--- config.mk ---
export PLATFORM = ihp-sg13g2
export DESIGN_NAME = uart_rx_os
export DESIGN_NICKNAME = d
export VERILOG_FILES = /design/src/rtl/uart_pkg.sv /design/src/rtl/uart_tick_gen.sv /design/src/rtl/uart_rx_os.sv
export SDC_FILE = /design/constraint.sdc
export NUM_CORES = 1
export LEC_CHECK = 0
export BUFFER_PORTS_ARGS = -buffer_cell sg13g2_buf_4
export CORE_UTILIZATION = 39
export CTS_CLUSTER_DIAMETER = 120
export DETAILED_ROUTE_END_ITERATION = 10
export SLEW_MARGIN = 30
export SYNTH_ARGS = -nofsm -noshare
export SYNTH_HDL_FRONTEND = slang
export SYNTH_SLANG_ARGS = --single-unit
--- constraint.sdc ---
create_clock -name clk -period 2.1 [get_ports clk]
set_clock_uncertainty 0.2 [all_clocks]
set_input_delay 0.63 -clock clk [delete_from_list [all_inputs] [get_ports clk]]
set_output_delay 0.63 -clock clk [all_outputs]
set_load 0.005 [all_outputs]
--- src/rtl/uart_pkg.sv ---
// -----------------------------------------------------------------------------
// uart_pkg
// Shared definitions for the UART receive path.
//   state_t      : receiver FSM states
//   DATA_BITS    : payload bits per frame (8N1)
//   OVERSAMPLE   : sample ticks per bit
//   SAMPLE_MID   : centre sample of a bit; the vote uses MID-1, MID and MID+1
//   maj3()       : 2-of-3 majority used for every bit decision
// -----------------------------------------------------------------------------
package uart_pkg;

  typedef enum logic [1:0] {
    IDLE  = 2'd0,
    START = 2'd1,
    DATA  = 2'd2,
    STOP  = 2'd3
  } state_t;

  localparam int DATA_BITS  = 8;
  localparam int OVERSAMPLE = 16;
  localparam int SAMPLE_MID = 8;

  localparam int TCNT_W = $clog2(OVERSAMPLE);
  localparam int BCNT_W = $clog2(DATA_BITS);

  // Tick positions inside one bit period.
  localparam logic [TCNT_W-1:0] T_EARLY  = TCNT_W'(SAMPLE_MID - 1);
  localparam logic [TCNT_W-1:0] T_MID    = TCNT_W'(SAMPLE_MID);
  localparam logic [TCNT_W-1:0] T_DECIDE = TCNT_W'(SAMPLE_MID + 1);
  localparam logic [TCNT_W-1:0] T_LAST   = TCNT_W'(OVERSAMPLE - 1);

  localparam logic [BCNT_W-1:0] BIT_LAST = BCNT_W'(DATA_BITS - 1);

  function automatic logic maj3(input logic a, input logic b, input logic c);
    return (a & b) | (a & c) | (b & c);
  endfunction

endpackage

--- src/rtl/uart_tick_gen.sv ---
// -----------------------------------------------------------------------------
// uart_tick_gen
// Free-running divider producing a one-clock tick every DIV clocks.
// Shared between the UART receiver (16x sample tick) and transmitter.
//   clk  : system clock
//   rst  : asynchronous active-high reset (counter back to 0)
//   tick : high for one clk when the counter is at DIV-1
// -----------------------------------------------------------------------------
module uart_tick_gen #(
  parameter int DIV = 651
) (
  input  logic clk,
  input  logic rst,
  output logic tick
);

  localparam int W = (DIV > 1) ? $clog2(DIV) : 1;
  localparam logic [W-1:0] CNT_LAST = W'(DIV - 1);

  logic [W-1:0] cnt;

  // NOTE: sequential state uses non-blocking assignments so every flop samples
  // pre-edge values, independent of process evaluation order.
  always_ff @(posedge clk or posedge rst) begin
    if (rst) begin
      cnt <= '0;
    end else if (cnt == CNT_LAST) begin
      cnt <= '0;
    end else begin
      cnt <= cnt + 1'b1;
    end
  end

  assign tick = (cnt == CNT_LAST);

endmodule

--- src/rtl/uart_rx_os.sv ---
// -----------------------------------------------------------------------------
// uart_rx_os
// 8N1 UART receiver with 16x oversampling and 3-sample majority decisions.
//   clk       : system clock
//   rst       : asynchronous active-high reset
//   rx        : serial line, asynchronous, idle high
//   rx_data   : received byte (LSB first on the line)
//   rx_valid  : rx_data/frame_err valid, held until rx_ready
//   rx_ready  : consumer accept
//   frame_err : stop bit of the held byte was sampled low
//   overrun   : sticky; a frame completed while rx_valid was pending
//   rx_busy   : receiver FSM is not idle
// -----------------------------------------------------------------------------
module uart_rx_os #(
  parameter int CLK_FREQ   = 100_000_000,
  parameter int BAUD       = 9600,
  parameter int OVERSAMPLE = 16
) (
  input  logic       clk,
  input  logic       rst,
  input  logic       rx,
  output logic [7:0] rx_data,
  output logic       rx_valid,
  input  logic       rx_ready,
  output logic       frame_err,
  output logic       overrun,
  output logic       rx_busy
);

  import uart_pkg::*;

  localparam int TICK_DIV = CLK_FREQ / (BAUD * OVERSAMPLE);

  logic              rx_meta;
  logic              rx_s;
  logic              tick;
  state_t            state;
  state_t            state_nxt;
  logic [TCNT_W-1:0] tcnt;
  logic [BCNT_W-1:0] bit_cnt;
  logic [7:0]        shreg;
  logic              smp_early;
  logic              smp_mid;
  logic              armed;
  logic              maj;
  logic              shift_en;
  logic              frame_done;
  logic              accept;

  uart_tick_gen #(
    .DIV (TICK_DIV)
  ) u_tick (
    .clk  (clk),
    .rst  (rst),
    .tick (tick)
  );

  // Two-flop synchroniser; resets to the idle line level so reset release
  // never looks like a start edge.
  always_ff @(posedge clk or posedge rst) begin
    if (rst) begin
      rx_meta <= 1'b1;
      rx_s    <= 1'b1;
    end else begin
      rx_meta <= rx;
      rx_s    <= rx_meta;
    end
  end

  // The third vote is the live sample at the decision tick.
  assign maj    = maj3(smp_early, smp_mid, rx_s);
  assign accept = rx_valid && rx_ready;

  always_ff @(posedge clk or posedge rst) begin
    if (rst) begin
      state <= IDLE;
    end else begin
      state <= state_nxt;
    end
  end

  // NOTE: every signal driven here gets a default first; a missing branch
  // would otherwise infer a latch.
  always_comb begin
    state_nxt  = state;
    shift_en   = 1'b0;
    frame_done = 1'b0;
    if (tick) begin
      unique case (state)
        IDLE: begin
          if (armed && !rx_s) state_nxt = START;
        end
        START: begin
          // A start bit that is high at its centre was a glitch.
          if (tcnt == T_DECIDE && maj)  state_nxt = IDLE;
          else if (tcnt == T_LAST)      state_nxt = DATA;
        end
        DATA: begin
          if (tcnt == T_DECIDE) shift_en = 1'b1;
          if (tcnt == T_LAST && bit_cnt == BIT_LAST) state_nxt = STOP;
        end
        STOP: begin
          // Finish at the stop-bit centre so the next start edge is caught
          // even when the sender runs fast.
          if (tcnt == T_DECIDE) begin
            frame_done = 1'b1;
            state_nxt  = IDLE;
          end
        end
        default: state_nxt = IDLE;
      endcase
    end
  end

  // Bit timing and shift datapath.
  always_ff @(posedge clk or posedge rst) begin
    if (rst) begin
      tcnt      <= '0;
      bit_cnt   <= '0;
      shreg     <= '0;
      smp_early <= 1'b1;
      smp_mid   <= 1'b1;
      armed     <= 1'b1;
    end else begin
      if (tick) begin
        if (state == IDLE || state_nxt == IDLE) tcnt <= '0;
        else                                    tcnt <= tcnt + 1'b1;

        if (state == START)                          bit_cnt <= '0;
        else if (state == DATA && tcnt == T_LAST)    bit_cnt <= bit_cnt + 1'b1;

        if (tcnt == T_EARLY) smp_early <= rx_s;
        if (tcnt == T_MID)   smp_mid   <= rx_s;
      end

      if (shift_en) shreg <= {maj, shreg[7:1]};

      // After a framing error the line may be in break; require it to return
      // high before another start is taken.
      if (frame_done && !maj) armed <= 1'b0;
      else if (tick && rx_s)  armed <= 1'b1;
    end
  end

  // Output holding register and handshake.
  always_ff @(posedge clk or posedge rst) begin
    if (rst) begin
      rx_data   <= '0;
      rx_valid  <= 1'b0;
      frame_err <= 1'b0;
      overrun   <= 1'b0;
    end else begin
      if (accept) begin
        rx_valid <= 1'b0;
        overrun  <= 1'b0;
      end
      if (frame_done) begin
        if (!rx_valid || accept) begin
          rx_data   <= shreg;
          frame_err <= !maj;
          rx_valid  <= 1'b1;
        end else begin
          overrun   <= 1'b1;
        end
      end
    end
  end

  assign rx_busy = (state != IDLE);

endmodule

==> metrics.sh, run 1 <==
MAX_SLEW.WORST_PIN.SLEW_PS=246
FLOORPLAN.IO_PINS=16
ROUTED_WL_MM=5.07
CLK_PIN_SLEW_WORST_PATHS_PS=40
POST_SYNTH_CELL_TYPES=26
NWELLTAPS=0
YOSYSTOPAREACELLSHARE=0.600
CRIT_FANOUT=8
TIMING.SLEW.HEADROOM=0.902
DESIGN.DIE.AREA_UM2=16900
FP.DIEW_UM=130
CRIT_END_CATEGORY='primary output'
DIE_Y_UM=130
CTS.PATH.MAX_BUFFERS=2
DRT.ANTENNA.VIOLATING_NETS=0
FINAL_CELL_COUNT_NO_FILL=209
SYNTH_MUX_AREA_FRAC=0.103
POST_SYNTH_AND_OR_NAND_NOR_AREA_FRACTION=0.154
AREAGROWTHSYNTHTOFINISH_PCT=12.6
GROUTE.USAGE.OVERALL=0.0445
NETLIST_AREA_UM2=3510
NUMBER_OF_REGISTER_BITS_INFERRED_BY_SYNTHESIS=43
YS_TOP_CELLS_BY_AREA='sg13g2_dfrbpq_1 60%, sg13g2_mux2_1 10%, sg13g2_o21ai_1 3.1%, sg13g2_nand2_1 2.9%, sg13g2_nor2_1 2.7%'
DETAIL_ROUTE.ITER0.VIOLATIONS=78
HTREE_NUM_LEVELS=3
COUNT_OF_SYNTHESIS_STAGE_WARNINGS_FROM_YOSYS=1
GRT_ANTENNA_BEFORE_REPAIR=0
MAXCAPVIOLATIONS=0
TIMING.HOLD.WORST.CLASS='reg2reg'
YOSYS.AREA_SHARE.XOR_XNOR=0.0372
WORSTSETUPSTARTPOINT='state[0]'
GRT_PASS1_WL_MM=8.51
FINAL_ESTIMATED_ROUTING_CONGESTION_IN_GLOBAL_PLACEMENT=0.471
FIRST_GLOBAL_VIAS=1428
REPORT.FINAL.SLEW_VIOL_COUNT=0
MOSTFREQUENTLAYOUTCELL='sg13g2_dfrbpq_1'
ROUTE.DETAILED.WL_PER_INST_UM=24.3
POST-ROUTE-PERIOD-UTIL=0.834
SYNTH.AVG_CELL_AREA_UM2=20.6
IO_BUFFERS=15
TIMING.SETUP.TNS_PS=0
CLK_ROOT_BUFFER_CELL='sg13g2_buf_4'
WORST-ENDPOINT-REQUIRED_PS=1270
MOSTFREQUENTLAYOUTCELLS='43 x sg13g2_dfrbpq_1, 24 x sg13g2_buf_4, 20 x sg13g2_mux2_1'
P_PER_AREA_nW_PER_UM2=371
SYNTH_LARGEST_AREA_CELL='sg13g2_dfrbpq_1'
DR_TOTAL_VIAS=1321
SETUP_VIOL_COUNT_FINAL=0
FILLERS=495
CRITICAL_PATH.SLOWEST_CELL='sg13g2_dfrbpq_1'
CORE_REGION_AREA_UM2=8580
INITIAL_UTIL=0.409
TRITONCTS.NUM_BUFFERS=9
SYNTH.YOSYS.SEQ_AREA_SHARE=0.600
WORST_SKEW_PAIR_LATENCY_PS=220
CRITPATHKIND='reg2out'
FANOUT_VIOLATIONS=0
GRT_START_MAX_NET_PINS=9
CRITICAL_PATH.STARTPOINT_TYPE='flop'
DPL.HPWL_MM=3.83
HOLD_VIOL_FINAL=0
VIASPERCELL=6.32
STATUS='completed'
SYNTH_COMPOUND_AREA_FRAC=0.0791
ROW_COUNT=24
CTS.SINK_COUNT=43
CELLS_ALONG_THE_CRITICAL_PATH='nor2_1, inv_1, buf_4'
SYN-NUM-NETS=174
SYNTH_CELLS=170
DRCVIOLATIONCOUNT=0
SETUP_REPAIR_AFTER_GLOBAL_ROUTING_MISSED_ITS_MARGIN='no'
SYNTH_COMB_AREA_LEADER='simple AND/OR/NAND/NOR gates'
POST_ROUTE_CELLS_DRIVE_ABOVE_1_SHARE=0.129
LAUNCH_POINT_OF_THE_WORST_REG_TO_REG_PATH='u_tick.cnt[6]'
POWER_LEAKAGE_nW=310
PEAK_FREQ_MHz=571
NNETSFINAL=210
CRITICAL-PATH-MAX-STAGE-DELAY_PS=250
DRT_FIRST_PASS_ITERS=4
PLACED_CELL_COUNT=194
DIODES=0
OVERFLOW_AFTER_GRT=0
FINALCRITICALPERIOD_PS=1750
DESIGN_POWER_TOTAL_mW=1.47
IR_DROP_uV=1900
CRITPATHARRIVALTIME_PS=920
HOLDCRITSTARTPOINT='u_tick.cnt[8]'
TRITONCTS='done'
synth_stat cells (all sizes together):
master  number
nand4        4
a21oi        9
or2          1
a22oi        2
and2         3
mux2        20
nor3         3
xnor2        4
nand2       14
nor2b        4
nand2b       1
inv          7
nand3        5
buf          5
and4         3
xor2         5
nor4         5
o21ai       12
a21o         4
nor2        13
dfrbpq      43
nand3b       2
a221oi       1
state kept, by name (all words and copies together), names as in the netlist, 2 cells and up:
| signal | cells |
|---|---|
| bit_cnt | 3 |
| tcnt | 4 |
| state | 2 |
| u_tick.cnt | 10 |
| shreg | 8 |
| rx_data | 8 |
stage by stage:
stage                     utilization  hold WS (ps)  cell area [um2]  setup slack (ps)
after floorplan                     -         -16.4             3510               312
after global placement          0.440         -13.1             3780               518
after detailed placement        0.440         -12.2             3780               468
after CTS                       0.460          94.8             3950               336
after global routing            0.460           120             3950               263
final                           0.460          95.3             3950               349
routing by layer:
metal	track usage	up-vias	wire length, um
Metal5	0	-	0
Metal4	0.000551	0	35
Metal3	0.0740	10	2340
Metal2	0.108	598	2700
Metal1	-	713	-
power breakdown:
part / internal, mW / total (mW) / switching, mW
Clock: 0.164 / 0.345 / 0.180
Combinational: 0.00847 / 0.0218 / 0.0133
Sequential: 1.10 / 1.10 / 0.00135
cell type report:
type	count	area, um2	area share
clock inverter	5	27.2	0.00689
inverter	7	38.1	0.00965
clock buffer	9	131	0.0331
multi-input combinational	115	1310	0.332
sequential	43	2110	0.533
timing repair buffer	30	337	0.0854
cell families after synthesis:
kind of cell | after synthesis
AO/OA/AOI/OAI | 28
XOR/XNOR | 9
flip-flops | 43
multiplexers | 20
AND/OR/NAND/NOR | 58
buffers and inverters | 12
what timing repair did:
item | CTS | global route
hold buffers | 1 | 0
resized for setup | 0 | 0
setup endpoints to repair | 0 | 0
endpoints found under the hold margin | 1 | 0
setup buffers | 0 | 0
final timing paths:
kind / to / cells after the start / slack (ps)
max in group asynchronous: rx_meta / 4 / 800
max: rx_busy / 3 / 350
min in group asynchronous: rx_data[6] / 2 / 520
min reg2reg: u_tick.cnt[8] / 1 / 100
max reg2reg: tcnt[1] / 6 / 440
min: u_tick.cnt[8] / 1 / 100
worst max-delay path, delay by kind of cell, from the launching register on:
kind          cells  cell delay (ps)
flops             1              250
buf+inv           2              220
simple gates      1              230
(Power assumes the default switching activity.)
==> run 2, diff against run 1 <==
clock period = 1.5 ns   (was 2.1 ns; I/O delays follow)
==> run 2 against run 1 <==
Effect of this change: flip-flop and latch count did not move; routed wire length increased by 5.0%; global-route usage rose by 0.14 points; via count is 3.9% higher; register-to-register slack worse by 410 ps; sequential share of layout area decreased by 2.3 points; critical path depth up 3; design area is 4.7% higher; clock power rose by 43%; worst setup slack worse by 310 ps.
==> metrics.sh, run 2 (synthesized netlist as in run 1, its figures left out) <==
POWER_LEAKAGE_nW=297
CRITICAL_PATH.STARTPOINT_TYPE='flop'
SETUP_VIOL_COUNT_FINAL=0
FINAL_ESTIMATED_ROUTING_CONGESTION_IN_GLOBAL_PLACEMENT=0.481
FIRST_GLOBAL_VIAS=1458
LARGESTREGISTERS='u_tick.cnt (10), rx_data (8), shreg (8)'
FLIP_FLOP_COUNT_OF_THE_LARGEST_REGISTER_ALL_COPIES_AND_WORDS_ADDED=10
P_PER_AREA_nW_PER_UM2=500
PLACED_CELL_COUNT=206
OVERFLOW_AFTER_GRT=0
CRITICAL-PATH-MAX-STAGE-DELAY_PS=240
TIMING.FINAL.WS_SETUP_PS=34.0
WORST_SKEW_PAIR_LATENCY_PS=230
WIRELENGTH_METAL2_MM=2.83
CRIT_FANOUT=5
HOLD_VIOL_FINAL=0
DPL.HPWL_MM=4.00
FINAL_CELL_COUNT_NO_FILL=226
MOSTFREQUENTLAYOUTCELL='sg13g2_dfrbpq_1'
ROUTED_WL_MM=5.33
DRT_FIRST_PASS_ITERS=4
WORST-ENDPOINT-REQUIRED_PS=1400
AREAGROWTHSYNTHTOFINISH_PCT=17.8
MULTI_INPUT_AREA_UM2=1320
GROUTE.USAGE.OVERALL=0.0459
MAX_SLEW.WORST_PIN.SLEW_PS=218
INITIAL_UTIL=0.409
GRT_START_MAX_NET_PINS=9
TRITONCTS='done'
SETUP_REPAIR_AFTER_GLOBAL_ROUTING_MISSED_ITS_MARGIN='yes'
FLOORPLAN.IO_PINS=16
DP_WORST_SETUP_SLACK_PS=-7.61
CORE_REGION_AREA_UM2=8580
FINALCOREUTILIZATION=0.482
POST_ROUTE_CELLS_DRIVE_ABOVE_1_SHARE=0.177
MAXCAPVIOLATIONS=0
HTREE_NUM_LEVELS=3
CELLS_ALONG_THE_CRITICAL_PATH='nor4_2, and4_2, buf_1, buf_1, nand4_1, o21ai_1'
FIN_HOLD_WS_PS=97.9
NWELLTAPS=0
CRIT_END_CATEGORY='flop'
WL_METAL4_UM=54
FINALCRITICALPERIOD_PS=1470
NNETSFINAL=227
IO_BUFFERS=15
DETAIL_ROUTE.ITER0.VIOLATIONS=73
MOSTFREQUENTLAYOUTCELLS='41 x sg13g2_dfrbpq_1, 25 x sg13g2_buf_4, 23 x sg13g2_buf_1'
FANOUT_VIOLATIONS=0
DRCVIOLATIONCOUNT=0
ROUTE.DETAILED.WL_PER_INST_UM=23.6
DIE_Y_UM=130
ROW_COUNT=24
PLACED_AREA_UM2=3890
FF_LATCH_AREA_UM2=2110
TIMING.HOLD.WORST.CLASS='reg2reg'
DR_TOTAL_VIAS=1373
GRT_PASS1_WL_MM=8.82
DESIGN.DIE.AREA_UM2=16900
GRT_ANTENNA_BEFORE_REPAIR=0
DETAILROUTE.WIRELENGTH.METAL3_MM=2.44
DIODES=0
LARGEST_REGISTER='u_tick.cnt'
POST-ROUTE-PERIOD-UTIL=0.977
CRITPATHARRIVALTIME_PS=1370
FILLERS=501
CLK_ROOT_BUFFER_CELL='sg13g2_buf_4'
CTS.SINK_COUNT=43
LAYOUT.CELL_AREA.NON_FILLER_UM2=4140
CLK_PIN_SLEW_WORST_PATHS_PS=50
CRITPATHKIND='reg2reg'
FP.DIEW_UM=130
PEAK_FREQ_MHz=682
STATUS='completed'
DESIGN_POWER_TOTAL_mW=2.07
TRITONCTS.NUM_BUFFERS=9
REPORT.FINAL.SLEW_VIOL_COUNT=0
DRT.ANTENNA.VIOLATING_NETS=0
TIMING.SLEW.HEADROOM=0.913
CRITICAL_PATH.SLOWEST_CELL='sg13g2_and4_2'
TIMING.SETUP.TNS_PS=0
CELL_REPEATED_MOST_ALONG_THE_WORST_PATH='sg13g2_buf_1'
CTS.PATH.MAX_BUFFERS=2
IR_DROP_uV=3590
VIASPERCELL=6.08
[run 2: cell types whose count changed in the layout (fill, tap and decap cells not counted), moves of 2 or more]
cell	before	now
sg13g2_buf_1	13	23
sg13g2_buf_2	1	5
sg13g2_buf_8	0	2
sg13g2_dfrbpq_1	43	41
sg13g2_dfrbpq_2	0	2
[run 2: area by class of cell]
type                    instances  area share
clock buffers                   9      0.0316
clock inverters                 5     0.00658
inverters                       7     0.00965
multi-input cells             115       0.319
flip-flops and latches         43       0.510
repair buffers                 47       0.123
[run 2: final timing paths]
path	startpoint	end	slack [ps]	depth (start not counted)
hold / removal	overrun	overrun	100	2
min in group asynchronous	rst	rx_data[6]	270	2
max in group asynchronous	rst	u_tick.cnt[4]	490	4
setup / recovery	u_tick.cnt[6]	armed	30	6
setup reg to reg	u_tick.cnt[6]	armed	30	6
hold reg to reg	overrun	overrun	100	2
[run 2: metal layers]
layer / share of wire / track usage
Metal2: 0.53 / 0.113
Metal5: 0 / 0
Metal3: 0.46 / 0.0752
Metal4: 0.010 / 0.000275
[run 2: critical path: cells and delay by family, from the launching register on]
| kind | cells | cell delay, ps |
|---|---|---|
| simple gates | 3 | 600 |
| buf+inv | 2 | 230 |
| flops | 1 | 200 |
| compound gates | 1 | 120 |
[run 2: power by group]
part,switching [mW],internal (mW)
Sequential,0.00221,1.54
Combinational,0.0185,0.0146
Clock,0.264,0.230
[run 2: repair_timing]
action                                 4_1_cts  5_1_grt
hold buffers                                 1        0
setup endpoints to repair                    2       25
endpoints found under the hold margin        1        0
setup buffers                                0        5
resized for setup                            0        7
pin swaps                                    2        7
==> run 3, diff against run 2 <==
==> constraint.sdc (replaced) <==
create_clock -name clk -period 1.5 [get_ports clk]
set_clock_uncertainty 0.2 [all_clocks]
set_input_delay 0.075 -clock clk [delete_from_list [all_inputs] [get_ports clk]]
set_output_delay 0.075 -clock clk [all_outputs]
set_load 0.005 [all_outputs]
==> run 3 against run 2 <==
Effect of this change: worst setup slack improved by 39 ps; count of clock-buffer cells in the layout unchanged; via count decreased by 0.73%; critical path type unchanged; largest cell class unchanged.
==> metrics.sh, run 3 (synthesized netlist as in run 1, its figures left out) <==
DRCVIOLATIONCOUNT=0
CORE_REGION_AREA_UM2=8580
DRT.ANTENNA.VIOLATING_NETS=0
CP_NUM_BUF_INV=0
DIE_Y_UM=130
MIN_PATH_CELLS=1
FINAL_ESTIMATED_ROUTING_CONGESTION_IN_GLOBAL_PLACEMENT=0.465
CLK_PIN_SLEW_WORST_PATHS_PS=40
FLIP_FLOP_COUNT_OF_THE_LARGEST_REGISTER_ALL_COPIES_AND_WORDS_ADDED=10
FILLERS=488
MOSTFREQUENTLAYOUTCELL='sg13g2_dfrbpq_1'
HOLD_PATH_END='u_tick.cnt[8]'
PLACED_AREA_UM2=3870
FIRST_GLOBAL_VIAS=1396
DESIGN.DIE.AREA_UM2=16900
TIMING.HOLD.WORST.CLASS='reg2reg'
STATUS='completed'
HOLDCRITSTARTPOINT='u_tick.cnt[8]'
HTREE_NUM_LEVELS=3
DIODES=0
DR_TOTAL_VIAS=1363
MAX_SLEW.WORST_PIN.SLEW_PS=223
TRITONCTS.NUM_BUFFERS=9
DRT_FIRST_PASS_ITERS=4
REG2REG_SETUP_SLACK_PS=70
FLOORPLAN.IO_PINS=16
GRT_PASS1_WL_MM=8.45
ROW_COUNT=24
PEAK_FREQ_MHz=701
SETUP_REPAIR_AFTER_GLOBAL_ROUTING_MISSED_ITS_MARGIN='yes'
POST-ROUTE-PERIOD-UTIL=0.951
CELL_FAMILY_WITH_THE_LARGEST_SHARE_OF_CRITICAL_PATH_DELAY='simple AND/OR/NAND/NOR gates'
IR_DROP_uV=2830
CRIT_FANOUT=6
OVERFLOW_AFTER_GRT=0
CTS.PATH.MAX_BUFFERS=2
CRITICAL_PATH.SLOWEST_CELL='sg13g2_and4_2'
CRITICAL_PATH.STARTPOINT_TYPE='flop'
FANOUT_VIOLATIONS=0
TRITONCTS='done'
MAXCAPVIOLATIONS=0
DP_WORST_SETUP_SLACK_PS=29.8
P_PER_AREA_nW_PER_UM2=498
HOLD_VIOL_FINAL=0
SETUP_VIOL_COUNT_FINAL=0
CRITICAL-PATH-MAX-STAGE-DELAY_PS=240
DPL.HPWL_MM=3.93
GRT_START_MAX_NET_PINS=9
ROUTE.DETAILED.WL_PER_INST_UM=22.8
WORST_SKEW_PAIR_LATENCY_PS=230
VIASPERCELL=6.03
NNETSFINAL=227
WORSTSETUPSTARTPOINT='u_tick.cnt[0]'
MOSTFREQUENTLAYOUTCELLS='43 x sg13g2_dfrbpq_1, 25 x sg13g2_buf_4, 22 x sg13g2_buf_1'
POST_ROUTE_CELLS_DRIVE_ABOVE_1_SHARE=0.146
FINALCOREUTILIZATION=0.480
CRITPATHKIND='reg2reg'
MULTI_INPUT_AREA_UM2=1310
WORST-ENDPOINT-REQUIRED_PS=1400
FF_LATCH_AREA_UM2=2110
TIMING.FINAL.WS_SETUP_PS=72.8
CELLS_ALONG_THE_CRITICAL_PATH='nor4_2, and4_2, nand4_1, a221oi_1, a21oi_1'
NWELLTAPS=0
AREAGROWTHSYNTHTOFINISH_PCT=17.3
REPORT.FINAL.SLEW_VIOL_COUNT=0
GRT_ANTENNA_BEFORE_REPAIR=0
INITIAL_UTIL=0.409
DETAIL_ROUTE.ITER0.VIOLATIONS=54
CTS.SINK_COUNT=43
NUMBER_OF_CELLS_ON_THE_WORST_REG_TO_REG_PATH=5
ENDPOINT_OF_THE_LOWEST_SLACK_REGISTER_TO_REGISTER_PATH='tcnt[1]'
FP.DIEW_UM=130
IO_BUFFERS=15
CRITPATHARRIVALTIME_PS=1330
LAYOUT.CELL_AREA.NON_FILLER_UM2=4120
GROUTE.USAGE.OVERALL=0.0450
FINALCRITICALPERIOD_PS=1430
CLK_ROOT_BUFFER_CELL='sg13g2_buf_4'
POWER_LEAKAGE_nW=302
ROUTED_WL_MM=5.16
LARGESTREGISTERS='u_tick.cnt (10), rx_data (8), shreg (8)'
LAUNCH_POINT_OF_THE_WORST_REG_TO_REG_PATH='u_tick.cnt[0]'
CRIT_END_CATEGORY='flop'
LARGEST_REGISTER='u_tick.cnt'
TIMING.SLEW.HEADROOM=0.911
==> run 3: changes by cell type in the layout (fill, tap and decap cells not counted) <==
cell                  before  now
sg13g2_nor2b_2             1    0
sg13g2_buf_8               2    0
sg13g2_dlygate4sd3_1       1    4
sg13g2_nand2_2             1    0
sg13g2_nand2_1            13   14
sg13g2_nor2b_1             3    4
sg13g2_inv_1              11   12
sg13g2_dfrbpq_1           41   43
sg13g2_inv_2               1    0
sg13g2_buf_1              23   22
sg13g2_dfrbpq_2            2    0
==> run 3: worst reg2reg max path, delay by kind of cell (launching register included) <==
family           cells  stage delay [ps]
AND/OR/NAND/NOR      3              560
flip-flops           1              190
AO/OA/AOI/OAI        2              350
==> run 3: per-stage QoR <==
step	hold slack [ps]	total power [mW]	setup TNS (ps)	cells
floorplan	-74.2	1.57	0	170
global route	112	2.11	-51.1	226
finish	93.7	2.05	0	226
detailed placement	-13.7	1.59	0	206
CTS	97.0	2.07	0	224
global placement	-12.7	1.59	0	206
==> run 3: what timing repair did <==
action	4_1_cts	5_1_grt
endpoints found under the setup margin	0	22
setup buffers	0	2
hold buffers	4	0
endpoints found under the hold margin	8	0
resized for setup	0	2
==> run 3: worst max path at each step <==
stage	to	cells after the start
floorplan	shreg[6]	5
global placement	tcnt[1]	5
detailed placement	shreg[6]	5
CTS	rx_data[6]	6
global route	u_tick.cnt[7]	6
finish	tcnt[1]	5
==> run 3: power by group <==
group | switching (mW) | internal [mW]
combinational | 0.0184 | 0.0163
sequential | 0.00206 | 1.54
clock | 0.245 | 0.230
total | 0.266 | 1.78
==> run 3: per-layer routing <==
layer / wire length, um / global-route usage
Metal3: 2330 / 0.0713
Metal5: 0 / 0
Metal4: 44 / 0
Metal2: 2780 / 0.114
==> run 3: area by class of cell <==
cell class,instances,share of cell area
Timing Repair Buffer,47,0.122
Clock inverter,5,0.00661
Sequential cell,43,0.512
Clock buffer,9,0.0317
Multi-Input combinational cell,115,0.319
Inverter,7,0.00926
